File: src/rtl/eif_pkg.sv
// Shared FSM encoding and default neuron constants for the EIF scheduler.
package eif_pkg;

  localparam int EIF_N_NEUR     = 4;
  localparam int EIF_VT         = 150;
  localparam int EIF_VPEAK      = 240;
  localparam int EIF_VRESET     = 20;
  localparam int EIF_LEAK_SHIFT = 3;
  localparam int EIF_IDX_W      = $clog2(EIF_N_NEUR);

  typedef enum logic [1:0] {
    ST_IDLE,
    ST_CALC,
    ST_WRITE,
    ST_DONE
  } eif_state_t;

endpackage

File: src/rtl/eif_step.sv
// One exponential integrate-and-fire update: leak, input current, exponential
// term above the knee, saturation and spike/reset decision.
module eif_step
  import eif_pkg::*;
#(
  parameter int VT         = EIF_VT,
  parameter int VPEAK      = EIF_VPEAK,
  parameter int VRESET     = EIF_VRESET,
  parameter int LEAK_SHIFT = EIF_LEAK_SHIFT
) (
  input  logic [7:0] v,
  input  logic [7:0] i_in,
  output logic [7:0] v_next,
  output logic       spike
);

  logic [9:0] v_ext;
  logic [9:0] leak;
  logic [9:0] exp_term;
  logic [9:0] sum;
  logic [7:0] sat;

  // 10 bits hold the worst case 255 - 31 + 255 + 210 without wrapping
  always_comb begin
    v_ext    = {2'b00, v};
    leak     = v_ext >> LEAK_SHIFT;
    exp_term = (v_ext >= 10'(VT)) ? ((v_ext - 10'(VT)) << 1) : 10'd0;
    sum      = v_ext - leak + {2'b00, i_in} + exp_term;
    sat      = (sum > 10'd255) ? 8'hFF : sum[7:0];
    spike    = (sat >= 8'(VPEAK));
    v_next   = spike ? 8'(VRESET) : sat;
  end

endmodule

File: src/rtl/eif_scheduler.sv
// Time-multiplexed EIF neuron array: one shared eif_step datapath sweeps all
// virtual neurons per tick and emits spikes over a valid/ready channel.
module eif_scheduler
  import eif_pkg::*;
#(
  parameter int N_NEUR     = EIF_N_NEUR,
  parameter int VT         = EIF_VT,
  parameter int VPEAK      = EIF_VPEAK,
  parameter int VRESET     = EIF_VRESET,
  parameter int LEAK_SHIFT = EIF_LEAK_SHIFT
) (
  input  logic                 clk,
  input  logic                 rst_n,
  input  logic                 tick,
  input  logic                 cfg_we,
  input  logic [EIF_IDX_W-1:0] cfg_addr,
  input  logic [7:0]           cfg_data,
  output logic                 spike_valid,
  output logic [EIF_IDX_W-1:0] spike_id,
  input  logic                 spike_ready,
  output logic                 busy,
  output logic                 done,
  output logic                 overrun,
  output logic [7:0]           state_out
);

  localparam int IDX_W = EIF_IDX_W;
  localparam logic [IDX_W-1:0] LAST_IDX = IDX_W'(N_NEUR - 1);

  eif_state_t       state_reg;
  logic [IDX_W-1:0] idx_reg;
  logic [7:0]       v_next_reg;
  logic             spike_reg;

  logic [7:0] v_mem    [N_NEUR];
  logic [7:0] i_in_mem [N_NEUR];
  logic [7:0] step_v_next;
  logic       step_spike;
  logic       write_go;

  // A spiking neuron may only leave WRITE once the spike channel is free
  assign write_go = (state_reg == ST_WRITE) &&
                    !(spike_reg && spike_valid && !spike_ready);
  assign busy     = (state_reg != ST_IDLE);
  assign done     = (state_reg == ST_DONE);

  for (genvar gi = 0; gi < N_NEUR; gi++) begin : g_neuron
    logic [7:0] v_q;
    logic [7:0] i_q;

    always_ff @(posedge clk or negedge rst_n) begin
      if (!rst_n) begin
        v_q <= '0;
        i_q <= '0;
      end else begin
        if (write_go && idx_reg == IDX_W'(gi)) v_q <= v_next_reg;
        if (cfg_we && cfg_addr == IDX_W'(gi))  i_q <= cfg_data;
      end
    end

    assign v_mem[gi]    = v_q;
    assign i_in_mem[gi] = i_q;
  end

  eif_step #(
    .VT         (VT),
    .VPEAK      (VPEAK),
    .VRESET     (VRESET),
    .LEAK_SHIFT (LEAK_SHIFT)
  ) u_step (
    .v      (v_mem[idx_reg]),
    .i_in   (i_in_mem[idx_reg]),
    .v_next (step_v_next),
    .spike  (step_spike)
  );

  always_ff @(posedge clk or negedge rst_n) begin
    if (!rst_n) begin
      state_reg   <= ST_IDLE;
      idx_reg     <= '0;
      v_next_reg  <= '0;
      spike_reg   <= 1'b0;
      spike_valid <= 1'b0;
      spike_id    <= '0;
      state_out   <= '0;
      overrun     <= 1'b0;
    end else begin
      if (tick && state_reg != ST_IDLE) overrun <= 1'b1;
      // A spike raised in WRITE below overrides this clear
      if (spike_valid && spike_ready) spike_valid <= 1'b0;

      case (state_reg)
        ST_IDLE: begin
          if (tick) begin
            idx_reg   <= '0;
            state_reg <= ST_CALC;
          end
        end
        ST_CALC: begin
          v_next_reg <= step_v_next;
          spike_reg  <= step_spike;
          state_reg  <= ST_WRITE;
        end
        ST_WRITE: begin
          if (write_go) begin
            state_out <= v_next_reg;
            if (spike_reg) begin
              spike_valid <= 1'b1;
              spike_id    <= idx_reg;
            end
            if (idx_reg == LAST_IDX) begin
              state_reg <= ST_DONE;
            end else begin
              idx_reg   <= idx_reg + 1'b1;
              state_reg <= ST_CALC;
            end
          end
        end
        ST_DONE: state_reg <= ST_IDLE;
        default: state_reg <= ST_IDLE;
      endcase
    end
  end

endmodule

File: config.mk
export PLATFORM = ihp-sg13g2
export DESIGN_NAME = eif_scheduler
export DESIGN_NICKNAME = d
export VERILOG_FILES = /design/src/rtl/eif_pkg.sv /design/src/rtl/eif_step.sv /design/src/rtl/eif_scheduler.sv
export SDC_FILE = /design/constraint.sdc
export NUM_CORES = 1
export LEC_CHECK = 0
export BUFFER_PORTS_ARGS = -buffer_cell sg13g2_buf_2
export CAP_MARGIN = 0
export CORE_MARGIN = 20
export CORE_UTILIZATION = 55
export CTS_CLUSTER_DIAMETER = 80
export DETAILED_ROUTE_END_ITERATION = 16
export PLACE_DENSITY = 0.71
export SYNTH_ARGS = -nofsm -noshare
export SYNTH_HDL_FRONTEND = slang
export SYNTH_SLANG_ARGS = --single-unit
File: constraint.sdc
create_clock -name clk -period 4.4 [get_ports clk]
set_input_delay 0.22 -clock clk [delete_from_list [all_inputs] [get_ports clk]]
set_output_delay 0.22 -clock clk [all_outputs]
set_load 0.005 [all_outputs]
==> results_dict.tcl, run 1 <==
set metrics [dict create \
    status "finished with violations" \
    violations "max-fanout violations" \
    grt_pass1_vias 3819 \
    cp.depth 14 \
    startpoint "idx_reg[1]$_DFFE_PN0P_" \
    die_y_um 170 \
    cts.repair.resized 0 \
    antenna_found_initial 0 \
    wl_per_cell_um 29.3 \
    rsz0062_at_grt "false" \
    place_congestion 0.520 \
    reg2reg_from "idx_reg[1]$_DFFE_PN0P_" \
    dpl.hpwl_um 11800 \
    critical-path-top-delay-family "compound AO/OA/AOI/OAI gates" \
    htreeDepth 4 \
    syn_area_per_cell_um2 19.5 \
    fin_worst_skew_ns 0.00459 \
    postCtsHoldBufs 0 \
    crit_chain "buf_1, buf_1, mux4_1, xnor2_1, xnor2_1, o21ai_1, a22oi_1, o21ai_1, a21o_1, xnor2_1, nor4_1, o21ai_1, a21oi_2, nand2b_1" \
    final_nets 541 \
    cts_made_buffers 17 \
    worstSetupEndpoint "v_next_reg[2]$_DFFE_PN0P_" \
    drt-pass1-iter-count 4 \
    viasPerCell 6.92 \
    ant_nets 0 \
    cts_buffer_depth 2 \
    max_freq_ghz 0.310 \
    io_pins 29 \
    r2r_end "v_next_reg[2]$_DFFE_PN0P_" \
    synth_warnings 1 \
    setup_violations 0 \
    dp_cells 507 \
    drive_above_1_share 0.0923 \
    crit_fanout 8 \
    grt-ovfl-total 0 \
    synth_seq_area_share 0.469 \
    synth.distinct_cells 34 \
    synth.largest_area_cell "dfrbpq_1" \
    slew_headroom 0.675 \
    row_count 33 \
    synthCells 476 \
    fin_cells 531 \
    port_buffers 28 \
    area_growth_pct 6.01 \
    hold_violations 0 \
    period_minus_slack_ns 3.23 \
    postCtsSetupBuffers 0 \
    coreArea_um2 16200 \
    arrival_ns 3.44 \
    ys_dominant_reg_cell "dfrbpq_1" \
    hold_slack_ns 0.0581 \
    tns_ns 0 \
    drv_fanout 1 \
    regToRegSetupSlack_ns 1.17 \
    cp.required_ns 4.61 \
    cpPeakStageDelay_ns 0.37 \
    seqCellArea_um2 4360 \
    ys_ff_latch 89 \
    fin_crit_sh 0.734 \
    crit_type "reg2reg" \
    maxCapViolations 0 \
    multi_input_area_um2 4490 \
    start_util 0.575 \
    tightest_slew_ns 0.815 \
    dieArea_um2 28900 \
    top_regs "g_neuron.i_q: 32 flops, g_neuron.v_q: 32 flops" \
    synthesis.area_um2 9300 \
    via_count 3674 \
    yosys-top-cells-area "dfrbpq_1, mux2_1, mux4_1" \
    numClockSinks 89 \
    clk-insertion-delay-late_ns 0.33 \
    taps 0 \
    cts_tree "built" \
    reg2reg_depth 14 \
    hold_path_class "in2reg" \
    path_clk_slew_ns 0.04 \
    slowest_stage "mux4_1" \
    antenna_cells 0 \
    synth_top_area_share 0.469 \
    clock-root-buffer "buf_4" \
    fill_cells 811 \
    drc 0 \
    drt_iter0_drc 176 \
    grt_pass1_wl_um 24800 \
    die_w_um 170 \
    drv_slew 0 \
    startpoint_type "register" \
    grt_max_degree 17 \
    wl_um 15600 \
    track_usage 0.0751 \
    syn_nets 491 \
    path_buf_inv 2 \
    end_kind "register" \
]
## per-layer routing
metal | global-route usage | up-vias | wire length [µm]
Metal1 | - | 1884 | -
Metal2 | 0.191 | 1730 | 8390
Metal3 | 0.117 | 60 | 6780
Metal4 | 0.00127 | 0 | 393
Metal5 | 0 | - | 0
## worst min path at each step
stage	slack [ns]	to	cells past startpoint	start
after floorplan	0.26	g_neuron[2].v_q[4]$_DFFE_PN0P_	2	g_neuron[2].v_q[4]$_DFFE_PN0P_
after global placement	0.27	g_neuron[0].v_q[4]$_DFFE_PN0P_	2	g_neuron[0].v_q[4]$_DFFE_PN0P_
after detailed placement	0.28	overrun$_DFFE_PN0P_	1	overrun$_DFFE_PN0P_
after CTS	0.05	idx_reg[1]$_DFFE_PN0P_	2	tick
after global routing	0.04	idx_reg[1]$_DFFE_PN0P_	2	tick
final	0.06	idx_reg[1]$_DFFE_PN0P_	2	tick
## kinds of logic after synthesis
kind of cell / count (synthesis) / synth area share
simple gates: 132 / 0.126
mux: 88 / 0.206
compound gates: 88 / 0.0981
flops: 89 / 0.469
buf+inv: 45 / 0.0484
xor+xnor: 34 / 0.0531
## placed cells by master, fill, tap and decap left out, types with 2 or more instances in the layout
master	synthesis	final
or3_1	2	2
and2_1	7	7
mux4_1	16	16
a21oi_1	26	26
o21ai_1	32	32
and3_1	5	5
nor4_1	5	5
inv_1	13	20
dfrbpq_1	89	89
nand2b_1	12	12
or2_1	4	4
xor2_1	9	9
or4_1	2	2
a21oi_2	2	2
buf_1	15	35
nor3_1	8	8
nand2_1	31	31
nor2b_1	5	5
nand3b_1	6	6
a22oi_1	6	6
a221oi_1	6	6
xnor2_1	25	25
nand3_1	14	14
nor2_1	28	28
mux2_1	72	72
buf_8	4	16
a21o_1	15	15
buf_2	8	28
## through the flow
stage | util | instance area, µm² | setup WS (ns)
detailed placement | 0.583 | 9430 | 1.19
CTS | 0.610 | 9860 | 1.17
global route | 0.610 | 9860 | 0.940
floorplan | - | 9300 | 2.00
global placement | 0.583 | 9430 | 1.27
finish | 0.610 | 9860 | 1.17
## cell type report
class	instances	area share
multi-input combinational	342	0.455
sequential	89	0.442
timing repair buffer	63	0.0515
clock buffer	17	0.0397
inverter	13	0.00718
clock inverter	7	0.00386
## synth_stat cells (7+ instances only)
library cell	count
a21o_1	15
and2_1	7
mux4_1	16
nand3_1	14
mux2_1	72
nand2_1	31
dfrbpq_1	89
nor3_1	8
buf_2	8
inv_1	13
a21oi_1	26
nor2_1	28
xnor2_1	25
o21ai_1	32
buf_1	15
nand2b_1	12
xor2_1	9
## worst reg2reg max path: cells and delay by family (launching register included)
| family | cells | stage delay [ns] |
|---|---|---|
| buffers and inverters | 2 | 0.59 |
| flip-flops | 1 | 0.35 |
| multiplexers | 1 | 0.37 |
| AO/OA/AOI/OAI | 6 | 1.12 |
| XOR/XNOR | 3 | 0.41 |
| AND/OR/NAND/NOR | 2 | 0.28 |
Power of run 1 is not shown: default switching activity piles up to over one toggle a cycle in this logic, so the estimate is an artifact.
==> run 2: changes to the inputs <==
--- a/config.mk
+++ b/config.mk
@@ -11,7 +11,7 @@
 export CORE_UTILIZATION = 55
 export CTS_CLUSTER_DIAMETER = 80
 export DETAILED_ROUTE_END_ITERATION = 16
-export PLACE_DENSITY = 0.71
+export PLACE_DENSITY = 0.74
 export SYNTH_ARGS = -nofsm -noshare
 export SYNTH_HDL_FRONTEND = slang
 export SYNTH_SLANG_ARGS = --single-unit
==> constraint.sdc (replaced) <==
create_clock -name clk -period 2.9 [get_ports clk]
set_input_delay 0.145 -clock clk [delete_from_list [all_inputs] [get_ports clk]]
set_output_delay 0.145 -clock clk [all_outputs]
set_load 0.005 [all_outputs]
==> run 2 against run 1 <==
  * The flow still finishes with violations (max-fanout violations)
  * Routed wire length increased by 4.6%
  * Via count increased by 5.9%
  * Critical path depth unchanged
  * Setup slack got worse by 0.96 ns
  * Non-clock buffer count increased by 44
  * Highest routed layer unchanged
  * Count of clock-buffer cells in the layout unchanged
  * Register-to-register slack got worse by 0.96 ns
  * Flip-flop and latch count unchanged
  * Critical path type unchanged
  * Global-route usage increased by 0.11 points
  * Clock skew about the same
==> results_dict.tcl, run 2 (synthesized netlist as in run 1, its figures left out) <==
set metrics [dict create \
    hold_violations 0 \
    crit_chain "buf_2, mux4_1, nor2b_1, o21ai_1, a21oi_1, xor2_1, nand2b_1, and2_1, a221oi_1, o21ai_1, a21o_2, a21oi_2, a21oi_2, a21o_1" \
    placed_cell_area_um2 9550 \
    drt_iter0_drc 242 \
    cp.depth 14 \
    crit_type "reg2reg" \
    antenna_cells 0 \
    arrival_ns 2.91 \
    final_nets 585 \
    antenna_found_initial 0 \
    start_util 0.575 \
    viasPerCell 6.77 \
    maxCapViolations 0 \
    cpPeakStageDelay_ns 0.33 \
    grt-ovfl-total 0 \
    cts_made_buffers 17 \
    seqCellArea_um2 4360 \
    ant_nets 0 \
    port_buffers 28 \
    reg2reg_depth 14 \
    clock-root-buffer "buf_4" \
    slew_headroom 0.640 \
    cts_buffer_depth 2 \
    drive_above_1_share 0.0991 \
    status "finished with violations" \
    violations "max-fanout violations" \
    startpoint "idx_reg[1]$_DFFE_PN0P_" \
    path_buf_inv 1 \
    area_growth_pct 10.5 \
    coreArea_um2 16200 \
    htreeDepth 4 \
    setup_violations 0 \
    drv_slew 0 \
    regToRegSetupSlack_ns 0.21 \
    io_pins 29 \
    multi_input_area_um2 4490 \
    cts_tree "built" \
    place_congestion 0.497 \
    startpoint_type "register" \
    worstSetupEndpoint "spike_reg$_DFFE_PN0P_" \
    cp.required_ns 3.12 \
    grt_pass1_vias 3852 \
    dieArea_um2 28900 \
    grt_pass1_wl_um 24900 \
    clk-insertion-delay-late_ns 0.34 \
    path_clk_slew_ns 0.04 \
    track_usage 0.0762 \
    max_freq_ghz 0.372 \
    taps 0 \
    die_w_um 170 \
    numClockSinks 89 \
    wl_um 16300 \
    tightest_slew_ns 0.904 \
    tns_ns 0 \
    end_kind "register" \
    fin_worst_skew_ns 0.00463 \
    drt-pass1-iter-count 5 \
    slowest_stage "mux4_1" \
    dpl.hpwl_um 12200 \
    hold_path_class "in2reg" \
    r2r_end "spike_reg$_DFFE_PN0P_" \
    crit_fanout 8 \
    critical-path-top-delay-family "compound AO/OA/AOI/OAI gates" \
    wl_per_cell_um 28.3 \
    row_count 33 \
    layout.cells.most_common_list "dfrbpq_1, mux2_1, buf_1, o21ai_1" \
    top_regs "g_neuron.i_q: 32 flops, g_neuron.v_q: 32 flops" \
    drc 0 \
    final_common_cell "dfrbpq_1" \
    fill_cells 778 \
    fin_crit_sh 0.927 \
    via_count 3891 \
    grt_max_degree 17 \
    drv_fanout 1 \
    reg2reg_from "idx_reg[1]$_DFFE_PN0P_" \
    fin_area_um2 10300 \
    die_y_um 170 \
    period_minus_slack_ns 2.69 \
]
==> run 2: cell types whose count changed in the layout (fill, tap and decap cells not counted) <==
cell	before	now
dfrbpq_2	0	1
buf_2	28	31
dfrbpq_1	89	88
buf_1	35	66
buf_4	1	4
dlygate4sd3_1	0	7
a21o_2	1	2
a21o_1	15	14
==> run 2: layer usage <==
metal | up-vias | track usage | routed length [µm]
Metal5 | - | 0 | 0
Metal4 | 0 | 0 | 505
Metal3 | 102 | 0.119 | 6950
Metal2 | 1816 | 0.194 | 8830
Metal1 | 1973 | - | -
==> run 2: repair_timing <==
item,4_1_cts,5_1_grt
resized for setup,0,2
endpoints found under the hold margin,4,11
hold buffers,2,5
endpoints found under the setup margin,0,9
setup buffers,0,21
==> run 2: how the worst min path moves through the flow <==
| stage | cells after the start | to | slack, ns | from |
|---|---|---|---|---|
| 2_1_floorplan | 1 | idx_reg[1]$_DFFE_PN0P_ | 0.22 | tick |
| 3_3_place_gp | 2 | g_neuron[0].v_q[4]$_DFFE_PN0P_ | 0.27 | g_neuron[0].v_q[4]$_DFFE_PN0P_ |
| 3_5_place_dp | 1 | overrun$_DFFE_PN0P_ | 0.28 | overrun$_DFFE_PN0P_ |
| 4_1_cts | 2 | g_neuron[3].i_q[0]$_DFFE_PN0P_ | 0.001 | cfg_data[0] |
| 5_1_grt | 2 | g_neuron[3].i_q[1]$_DFFE_PN0P_ | 0.002 | cfg_data[1] |
| 6_report | 2 | g_neuron[3].i_q[1]$_DFFE_PN0P_ | 0.03 | cfg_data[1] |
==> run 2: worst reg2reg max path: cells and delay by family, from the launching register on <==
kind | cells | stage delay [ns]
multiplexers | 1 | 0.33
flip-flops | 1 | 0.26
AND/OR/NAND/NOR | 3 | 0.39
buffers and inverters | 1 | 0.15
AO/OA/AOI/OAI | 8 | 1.31
XOR/XNOR | 1 | 0.14
==> run 2: cell type report <==
cell class,instances,area share
multi-input combinational,342,0.437
sequential,89,0.425
timing repair buffer,107,0.0894
clock buffer,17,0.0381
inverter,13,0.00689
clock inverter,7,0.00371
==> run 2: through the flow <==
stage	setup slack, ns	hold slack [ns]	utilization	std cells
2_1_floorplan	0.505	0.224	-	476
3_3_place_gp	0.176	0.273	0.591	523
3_5_place_dp	0.0400	0.279	0.591	523
4_1_cts	0.00865	0.00109	0.619	549
5_1_grt	-0.00772	0.00229	0.635	575
6_report	0.211	0.0278	0.635	575
Power of run 2 is left out for the same reason.
==> run 3: changes to the inputs <==
--- a/config.mk
+++ b/config.mk
@@ -7,11 +7,12 @@
 export LEC_CHECK = 0
 export BUFFER_PORTS_ARGS = -buffer_cell sg13g2_buf_2
 export CAP_MARGIN = 0
-export CORE_MARGIN = 20
-export CORE_UTILIZATION = 55
+export CELL_PAD_IN_SITES_DETAIL_PLACEMENT = 2
+export CELL_PAD_IN_SITES_GLOBAL_PLACEMENT = 2
+export CORE_UTILIZATION = 39
 export CTS_CLUSTER_DIAMETER = 80
 export DETAILED_ROUTE_END_ITERATION = 16
-export PLACE_DENSITY = 0.74
+export PLACE_DENSITY = 0.73
 export SYNTH_ARGS = -nofsm -noshare
 export SYNTH_HDL_FRONTEND = slang
 export SYNTH_SLANG_ARGS = --single-unit
==> run 3 against run 2 <==
  * Largest cell class unchanged
  * Die area up 24%
  * Fmax down 1.8%
  * Cell count up 1.4%
  * Hold slack better by 0.0093 ns
  * Flip-flop and latch count unchanged
  * Global-route usage down 0.52 points
  * Count of clock-buffer cells in the layout unchanged
  * Routed wire length up 16%
  * Register-to-register slack worse by 0.05 ns
  * Via count down 0.64%
  * The run still ends with max-fanout violations unresolved
  * Utilization down 17 points
  * Highest routed layer unchanged
  * Critical endpoint is now v_next_reg[3]$_DFFE_PN0P_
==> results_dict.tcl, run 3 (synthesized netlist as in run 1, its figures left out) <==
set metrics [dict create \
    status "finished with violations" \
    violations "max-fanout violations" \
    grt_pass1_wl_um 29300 \
    fin_worst_skew_ns 0.00396 \
    max_freq_ghz 0.365 \
    slowest_stage "mux4_1" \
    fill_cells 1425 \
    track_usage 0.0709 \
    wl_metal4_um 214 \
    crit_chain "mux4_1, buf_1, or2_1, a21o_1, a221oi_1, a221oi_1, and3_1, or4_1, buf_2, mux2_1, o21ai_1, a21o_2, a21oi_2, a21oi_2, nor3_1" \
    wl_metal3_um 8040 \
    arrival_ns 2.90 \
    dpl.hpwl_um 14100 \
    hold_path_class "in2reg" \
    drc 0 \
    grt-ovfl-total 0 \
    tns_ns 0 \
    drive_above_1_share 0.125 \
    drt-pass1-iter-count 4 \
    taps 0 \
    crit_type "reg2reg" \
    drt_iter0_drc 193 \
    postCtsHoldBufs 0 \
    drv_slew 0 \
    row_count 40 \
    dieArea_um2 35900 \
    cpPeakStageDelay_ns 0.32 \
    antenna_cells 0 \
    timing.final.ws_setup_ns 0.161 \
    area_growth_pct 15.7 \
    grt_pass1_vias 4225 \
    wl_um 18900 \
    final_nets 593 \
    startpoint_type "register" \
    wl_per_cell_um 32.4 \
    maxCapViolations 0 \
    via_count 3866 \
    tightest_slew_ns 0.911 \
    drv_fanout 1 \
    cts_tree "built" \
    final_common_cell "dfrbpq_1" \
    die_w_um 189 \
    cts_buffer_depth 2 \
    top_regs "g_neuron.i_q: 32 flops, g_neuron.v_q: 32 flops" \
    crit_fanout 7 \
    grt_max_degree 17 \
    cts_made_buffers 17 \
    clk-insertion-delay-late_ns 0.30 \
    port_buffers 28 \
    place_congestion 0.489 \
    fin_crit_sh 0.944 \
    htreeDepth 4 \
    post-route-util 0.462 \
    place_ws_ns -0.0537 \
    die_y_um 189 \
    path_clk_slew_ns 0.03 \
    io_pins 29 \
    drt-metal2-wl_um 10600 \
    clock-root-buffer "buf_8" \
    viasPerCell 6.63 \
    slew_headroom 0.637 \
    hold_violations 0 \
    start_util 0.399 \
    end_kind "register" \
    cp.required_ns 3.06 \
    coreArea_um2 23300 \
    period_minus_slack_ns 2.74 \
    ant_nets 0 \
    hold_slack_ns 0.0371 \
    layout.cells.most_common_list "dfrbpq_1, mux2_1, buf_1, buf_2, o21ai_1" \
    numClockSinks 89 \
    setup_violations 0 \
    antenna_found_initial 0 \
]
## run 3: area by class of cell
type | instances | area (µm²) | share of cell area
repair buffers | 115 | 998 | 0.0927
clock buffers | 17 | 749 | 0.0696
inverters | 13 | 70.8 | 0.00658
flip-flops and latches | 89 | 4360 | 0.406
multi-input cells | 342 | 4540 | 0.422
clock inverters | 7 | 38.1 | 0.00354
## run 3: through the flow
step / cell area [µm²] / cells
2_1_floorplan: 9300 / 476
3_3_place_gp: 9630 / 531
3_5_place_dp: 9630 / 531
4_1_cts: 10500 / 558
5_1_grt: 10800 / 583
6_report: 10800 / 583
## run 3: path summary, 6_finish.rpt
kind | startpoint | end | slack, ns | cells after the start
max | idx_reg[0]$_DFFE_PN0P_ | v_next_reg[3]$_DFFE_PN0P_ | 0.16 | 15
min | tick | idx_reg[1]$_DFFE_PN0P_ | 0.04 | 2
max reg2reg | idx_reg[0]$_DFFE_PN0P_ | v_next_reg[3]$_DFFE_PN0P_ | 0.16 | 15
min reg2reg | overrun$_DFFE_PN0P_ | overrun$_DFFE_PN0P_ | 0.28 | 1
max in group asynchronous | rst_n | v_next_reg[7]$_DFFE_PN0P_ | 1.94 | 5
min in group asynchronous | rst_n | overrun$_DFFE_PN0P_ | 0.07 | 1
## run 3: critical path: cells and delay by family, from the launching register on
family | cells | cell delay [ns]
AOI/OAI and AO/OA | 7 | 0.97
buffers and inverters | 2 | 0.27
and+or+nand+nor | 4 | 0.64
DFF | 1 | 0.24
muxes | 2 | 0.48
## run 3: timing repair
item	4_1_cts	5_1_grt
gates cloned	0	0
pin swaps	2	11
resized for setup	1	17
setup buffers	3	25
setup endpoints to repair	7	9
## run 3: layer usage
layer / part of all wire / vias up / track usage
Metal3: 0.43 / 24 / 0.109
Metal4: 0.011 / 0 / 0
Metal5: 0 / - / 0
Metal2: 0.56 / 1844 / 0.183
Metal1: - / 1998 / -
Power of run 3 is left out for the same reason.
